`src/rtl/ik_iter_seq.sv`:
```
// rtl/ik_iter_seq.sv - iteration sequencer launching ik_swift and integrating its joint deltas
// Optional core-handshake watchdog: define IK_ITER_WATCHDOG_EN.
module ik_iter_seq #(
   parameter int NJ        = 6,
   parameter int W         = 21,
   parameter int PI_FX     = 205887,
   parameter int MAX_STEP  = 16384,
   parameter int WD_CYCLES = 4096
) (
   input  logic            clk,
   input  logic            reset_n,
   input  logic            start,
   input  logic [7:0]      max_iter,
   input  logic [W-1:0]    tol,
   input  logic [NJ*W-1:0] theta_init,
   output logic            core_en,
   output logic [NJ*W-1:0] core_theta,
   input  logic            core_done,
   input  logic [NJ*W-1:0] core_delta,
   output logic            busy,
   output logic            done,
   output logic            converged,
   output logic            timeout,
   output logic [7:0]      iter_count,
   output logic [NJ*W-1:0] theta_out
);
   typedef enum logic [2:0] {
      S_IDLE, S_LAUNCH, S_WAIT, S_UPDATE, S_CHECK, S_DONE
   } state_t;

   localparam logic signed [W-1:0] STEP_P   = W'(MAX_STEP);
   localparam logic signed [W-1:0] STEP_N   = W'(-MAX_STEP);
   localparam logic signed [W:0]   PI_S     = (W+1)'(PI_FX);
   localparam logic signed [W:0]   TWO_PI   = (W+1)'(2 * PI_FX);
   localparam logic [W-1:0]        MOST_NEG = {1'b1, {(W-1){1'b0}}};
   localparam logic [W-1:0]        MOST_POS = {1'b0, {(W-1){1'b1}}};

   state_t          state;
   logic [NJ*W-1:0] theta;
   logic [NJ*W-1:0] delta_q;
   logic [NJ*W-1:0] theta_next;
   logic [NJ-1:0]   within_q;
   logic [NJ-1:0]   within_next;
   logic [7:0]      max_q;
   logic [W-1:0]    tol_q;

`ifdef IK_ITER_WATCHDOG_EN
   localparam int WDW = $clog2(WD_CYCLES) + 1;
   logic [WDW-1:0] wd_cnt;
   logic           wd_flag;
   assign timeout = wd_flag;
`else
   assign timeout = 1'b0;
`endif

   assign core_theta = theta;
   assign theta_out  = theta;

   // Clamp the step, add at W+1 bits, then fold back once into [-pi, pi].
   function automatic logic [W-1:0] step_angle(input logic [W-1:0] th, input logic [W-1:0] raw);
      logic signed [W-1:0] d;
      logic signed [W:0]   s;
      if ($signed(raw) > STEP_P)
         d = STEP_P;
      else if ($signed(raw) < STEP_N)
         d = STEP_N;
      else
         d = $signed(raw);
      s = $signed({th[W-1], th}) + $signed({d[W-1], d});
      if (s > PI_S)
         s = s - TWO_PI;
      else if (s < -PI_S)
         s = s + TWO_PI;
      return s[W-1:0];
   endfunction

   function automatic logic in_tol(input logic [W-1:0] raw, input logic [W-1:0] lim);
      logic [W-1:0] mag;
      if (raw == MOST_NEG)
         mag = MOST_POS;
      else if (raw[W-1])
         mag = -raw;
      else
         mag = raw;
      return mag <= lim;
   endfunction

   always_comb begin
      theta_next  = theta;
      within_next = '0;
      for (int j = 0; j < NJ; j++) begin
         theta_next[j*W +: W] = step_angle(theta[j*W +: W], delta_q[j*W +: W]);
         within_next[j]       = in_tol(delta_q[j*W +: W], tol_q);
      end
   end

   always_ff @(posedge clk or negedge reset_n) begin
      if (!reset_n) begin
         state      <= S_IDLE;
         theta      <= '0;
         delta_q    <= '0;
         within_q   <= '0;
         max_q      <= '0;
         tol_q      <= '0;
         core_en    <= 1'b0;
         busy       <= 1'b0;
         done       <= 1'b0;
         converged  <= 1'b0;
         iter_count <= '0;
`ifdef IK_ITER_WATCHDOG_EN
         wd_cnt     <= '0;
         wd_flag    <= 1'b0;
`endif
      end else begin
         done <= 1'b0;
         case (state)
            S_IDLE: begin
               if (start) begin
                  busy       <= 1'b1;
                  iter_count <= '0;
                  converged  <= 1'b0;
                  within_q   <= '0;
                  max_q      <= max_iter;
                  tol_q      <= tol;
`ifdef IK_ITER_WATCHDOG_EN
                  wd_flag    <= 1'b0;
`endif
                  // A zero limit skips the core but still passes CHECK, which ends it with converged=0.
                  if (max_iter != 8'd0) begin
                     theta <= theta_init;
                     state <= S_LAUNCH;
                  end else begin
                     state <= S_CHECK;
                  end
               end
            end
            S_LAUNCH: begin
               core_en <= 1'b1;
`ifdef IK_ITER_WATCHDOG_EN
               wd_cnt  <= '0;
`endif
               state   <= S_WAIT;
            end
            S_WAIT: begin
               if (core_done) begin
                  delta_q <= core_delta;
                  state   <= S_UPDATE;
               end
`ifdef IK_ITER_WATCHDOG_EN
               else if (wd_cnt == WDW'(WD_CYCLES - 1)) begin
                  core_en <= 1'b0;
                  wd_flag <= 1'b1;
                  state   <= S_DONE;
               end else begin
                  wd_cnt <= wd_cnt + WDW'(1);
               end
`endif
            end
            S_UPDATE: begin
               core_en    <= 1'b0;
               theta      <= theta_next;
               within_q   <= within_next;
               iter_count <= iter_count + 8'd1;
               state      <= S_CHECK;
            end
            S_CHECK: begin
               if (&within_q) begin
                  converged <= 1'b1;
                  state     <= S_DONE;
               end else if (iter_count == max_q) begin
                  state <= S_DONE;
               end else begin
                  state <= S_LAUNCH;
               end
            end
            S_DONE: begin
               done  <= 1'b1;
               busy  <= 1'b0;
               state <= S_IDLE;
            end
            default: state <= S_IDLE;
         endcase
      end
   end
endmodule
```
`config.mk`:
```
export PLATFORM = ihp-sg13g2
export DESIGN_NAME = ik_iter_seq
export DESIGN_NICKNAME = d
export VERILOG_FILES = /design/src/rtl/ik_iter_seq.sv
export SDC_FILE = /design/constraint.sdc
export NUM_CORES = 2
export LEC_CHECK = 0
export BUFFER_PORTS_ARGS = -buffer_cell sg13g2_buf_4
export CAP_MARGIN = 20
export CORE_MARGIN = 20
export CORE_UTILIZATION = 45
export DETAILED_ROUTE_END_ITERATION = 12
export MAX_ROUTING_LAYER = Metal4
export PLACE_DENSITY = 0.68
export SKIP_LAST_GASP = 1
export SYNTH_ARGS = -nofsm -noshare
export SYNTH_HDL_FRONTEND = slang
export SYNTH_SLANG_ARGS = --single-unit
```
`constraint.sdc`:
```
create_clock -name clk -period 7.6 [get_ports clk]
set_clock_uncertainty 0.2 [all_clocks]
set_input_delay 2.28 -clock clk [delete_from_list [all_inputs] [get_ports clk]]
set_output_delay 2.28 -clock clk [all_outputs]
set_load 0.02 [all_outputs]
```
# [Word level (Yosys, flattened, before mapping)]
# Index checks and enable logic that the tools add are counted.
[word_totals] ff_bits=302 input_bits=285 output_inout_bits=265 elab_cells=152
[classes] add_sub_neg=25 magnitude_cmp=30 eq_ne=16 muxes=56 n_reduce_logical=14
[op_table] op="$mux 21" count=36
[op_table] op="$mux 126" count=2
[op_table] op="$pmux 126 s2" count=1
[op_table] op="$add 21x21->22" count=6
[op_table] op="$gt 22x19->1 const B" count=6
[op_table] op="$lt 22x19->1 const B" count=6
[op_table] op="$add 21x20->21 const B" count=6
[op_table] op="$eq 21x21->1 const B" count=6
[op_table] op="$gt 21x16->1 const B" count=6
[op_table] op="$le 21x21->1" count=6
[op_table] op="$lt 21x15->1 const B" count=6
[op_table] op="$neg 21->21" count=6
[op_table] op="$sub 21x20->21 const B" count=6
[op_table] op="$pmux 8 s2" count=1
[op_table] op="$mux 3" count=5
[op_table] op="$pmux 3 s5" count=1
[op_table] op="$pmux 6 s2" count=1
[op_table] op="$reduce_and 2->1" count=5
[op_table] op="$add 8x1->8 const B" count=1
[op_table] op="$eq 8x8->1" count=1
[op_table] op="$mux 8" count=1
[op_table] op="$ne 2x2->1 const B" count=4
[op_table] op="$reduce_bool 2->1" count=4
[op_table] op="$reduce_bool 8->1" count=1
[op_table] op="other kinds (9)" count=17

# [Depth between registers and ports, before layout]
[depth] depth_word=8 ltp_mapped=28 depth_no_buf=16

# [Worst setup path before layout]
# No wires, ideal clock.
[synth_path] path_type="input to register" start="input max_iter[2]" end="register theta[95], in the netlist core_theta[95]" setup_time_ps=129 arrival_ps=3357 t_required_ps=7271 setup_slack_ps=3915 path_stages=9 n_path_buf=4 path_cell_list="nor4_1 -> a21oi_1 -> nand2_1 -> a21o_1 -> buf_1 -> buf_1 -> buf_1 -> buf_1 -> a22oi_1"
[synth_via] elab_chain_len=3
[synth_rtl] element="from (decl)" line_no="13" text="input logic [7:0] max_iter,"
[synth_rtl] element="$reduce_bool 8->1" line_no="129" text="if (max_iter != 8'd0) begin"
[synth_rtl] element="$ne 2x2->1 (no source line)"
[synth_rtl] element="$reduce_and 3->1 (no source line)"
[synth_rtl] element="to (signal assigned)" line_no="130" text="theta <= theta_init;"
[synth_rtl] element="to (signal assigned)" line_no="161" text="theta <= theta_next;"
[synth_rtl] element="to (decl)" line_no="39" text="logic [NJ*W-1:0] theta;"
# Every way passes these cells.
# A chain may end at the register's enable or synchronous reset.

# [Worst setup path after layout]
[layout_path] start="input max_iter[6]" end="register theta[113], in the netlist core_theta[113]"
# Same word-level chain as after synthesis.

==> impl_results.md <==
- Vias: between 30000 and 40000
- Nets@finish: between 5000 and 6000
- Cell Area, Synth: between 0.06 and 0.07 mm^2
- Max FO, Critical Path: 8
- Synth warn: 1
- Status: finished clean
- Commonest cells post-synth: buf_1, o21ai_1, nand2_1
- Io pins: 550
- Die area: 0.182 mm^2
- Metal2 wire length: about 89000 um
- Remaining DRCs: 0
- Antenna-violating nets left: 0
- Worst hold path type: register to register
- CTS resizes: 0
- Synth top area share: between 20% and 30%
- First-pass DRT Iterations: 8
- P&R area growth vs syn: 8.05%
- CTS tree: built
- Power Density: between 200 and 250 mW/mm^2
- Hpwl dp: approximately 150000 um
- Post-synth cell types: 37
- Startpoint Class: input pin
- Max-fanout violation count: 0
- CTS H-tree lvls: 3
- Number of antenna violations at the first check in global routing: 0
- Share of cells above drive strength 1: a little under an eighth
- Mapped Avg Cell Area: 12.0 um^2
- Worst-Skew Late Latency: between 0.2 and 0.3 ns
- Total Routing Usage GR: between 15 and 20%
- Clock Path Buffers: 3
- N_taps: 0
- CP arrival: ~4.9 ns
- IO buf count: roughly 550
- Nature of the critical path endpoint: register
- Setup CP Type: input pin to register
- VDD IR-drop max: 3670 uV
- Ranking of synthesized cells by area: dfrbpq_1, o21ai_1, buf_1, xnor2_1, nand2_1
- LEAKAGE: 5.04 uW
- Register area share after synthesis: between 20% and 30%
- Part of the cycle the worst path needs: between 60% and 70%
- Synthesized instance count: ~5600
- Floorplan core area: ~0.15 mm^2
- Tightest Pin Transition: 0.669 ns
- Hold depth: 2
- Fill cells: roughly 9000
- Total power: between 15000 and 20000 uW
- Most common cell in the netlist: buf_1
- Data required, critical path: between 7 and 8 ns
- Max Cap Viol: 0
- Row cnt: slightly above 100
- GR Overflow Total: 0
- DRT iter0 DRCs: between 2000 and 3000
- Clk slew on worst S/H paths: ~0.030 ns
- Fin util: roughly half
- Ys flop type: dfrbpq_1
- Setup-failing EPs final: 0
- Clock buffer count from CTS: 47
- First-pass GRT wire length: roughly 270000 um
- Number of global-route vias before repair: about 38000
- Initial core utilization: between 40% and 50%
- Fin crit period: between 4 and 5 ns
- Seq cells post-synth: ~300
- Metal4 wire length: between 9000 and 10000 um
- Unrepaired setup endpoints after global routing: no
- Vias per cell: slightly below 7
- Ant diodes: 0
- Die width: approximately 430 um
- Cells on worst reg2reg path: 17
- Clk sinks: 302
- Post-synth top area cell: dfrbpq_1
- WL Metal3: between 80000 and 90000 um
- Wire per inst: between 30 and 40 um
- Fmax: slightly above 200 MHz
- Endpoints failing hold: 0
- Syn_nets: just under 6000
- Largest net degree at the start of global routing: 9
- Fin Hold WS: roughly 0.098 ns
- RePlAce Congestion: ~0.72
- CTS root buf: buf_16
- CTS Hold Buffers Added: 0
- Setup TNS: 0 ns
- Setup Buffers After CTS: 0
- Die Y: 426 um
- Fin. max-slew vios: 0
- Detailed-route wire length: about 180000 um
- Slew headroom: between 70% and 80%
[registers in the layout, indices dropped and copies added (netlist names)]
register and cells:
core_theta 126, max_q 8, done 1, state 3, busy 1, delta_q 126, tol_q 21, core_en 1
iter_count 8, within_q 6, converged 1
[worst max-delay path, stage by stage]
cell     delay (ns)
buf_4          0.06
nor4_1         0.45
a21oi_1        0.21
nand2_1        0.08
a21o_1         0.29
buf_1          0.25
buf_1          0.27
buf_1          0.20
buf_1          0.22
buf_1          0.20
buf_1          0.19
a22oi_1        0.10
o21ai_1        0.05
[path summary, 6_finish.rpt]
check | startpoint | endpoint | slack, ns
min reg2reg | converged | converged | 0.1
min | converged | converged | 0.1
max reg2reg | delta_q[86] | core_theta[90] | 2.95
max | max_iter[6] | core_theta[113] | 2.70
min in group asynchronous | reset_n | core_theta[103] | 2.18
max in group asynchronous | reset_n | core_theta[4] | 3.78
[cells by family (layout without fill, tap and decap cells)]
group                     after synthesis  in the layout  synth area share [%]
and+or+nand+nor                      2190           2190                  30.2
AOI/OAI and AO/OA                    1380           1380                  20.8
buffers and inverters                1137           1255                  13.7
xor gates and xnor gates              416            416                  9.00
DFF                                   302            302                  22.0
muxes                                 158            158                  4.27
other                                   1              1                0.0108
[cell type report]
cell class	instances	area, um^2	share of cell area (%)
Clock buffer	49	2220	3.07
Timing Repair Buffer	993	11200	15.4
Inverter	212	1150	1.59
Sequential cell	302	14800	20.4
Multi-Input combinational cell	4144	43100	59.5
Tie cell	1	7.26	0.0100
Clock inverter	1	7.26	0.0100
[cells in the final DEF, fill, tap and decap left out, types with 55 or more instances in the layout]
cell type and n:
a21o_1 125, a21oi_1 369, a221oi_1 113, a22oi_1 184, and2_1 126, and3_1 114, buf_1 444, buf_4 548
dfrbpq_1 302, inv_1 212, mux2_1 158, nand2_1 506, nand2b_1 84, nand3_1 232, nand4_1 140, nor2_1 366
nor3_1 193, nor4_1 69, o21ai_1 577, or2_1 93, or3_1 55, xnor2_1 309, xor2_1 107
[where the power goes]
| group | switching, uW | internal [uW] | total (uW) |
|---|---|---|---|
| sequential | 878 | 3270 | 4150 |
| combinational | 6240 | 4160 | 10400 |
| clock | 527 | 939 | 1470 |
| total | 7640 | 8370 | 16000 |
[stage by stage]
step / setup slack (ns) / cells / cell area, um^2
global placement: 2.34 / 5652 / 70300
floorplan: 3.91 / 5584 / 67100
finish: 2.70 / 5702 / 72500
detailed placement: 2.33 / 5652 / 70300
global route: 2.46 / 5702 / 72500
CTS: 2.70 / 5702 / 72500
[layer usage]
metal   track usage (%)  part of all wire, %  vias up
Metal1                -                    -    19500
Metal2             29.6                   48    18300
Metal3             21.4                   47     1321
Metal4            0.392                  5.1        0
Metal5                -                    0        -
Note: power is estimated with default switching activity, not from simulation.
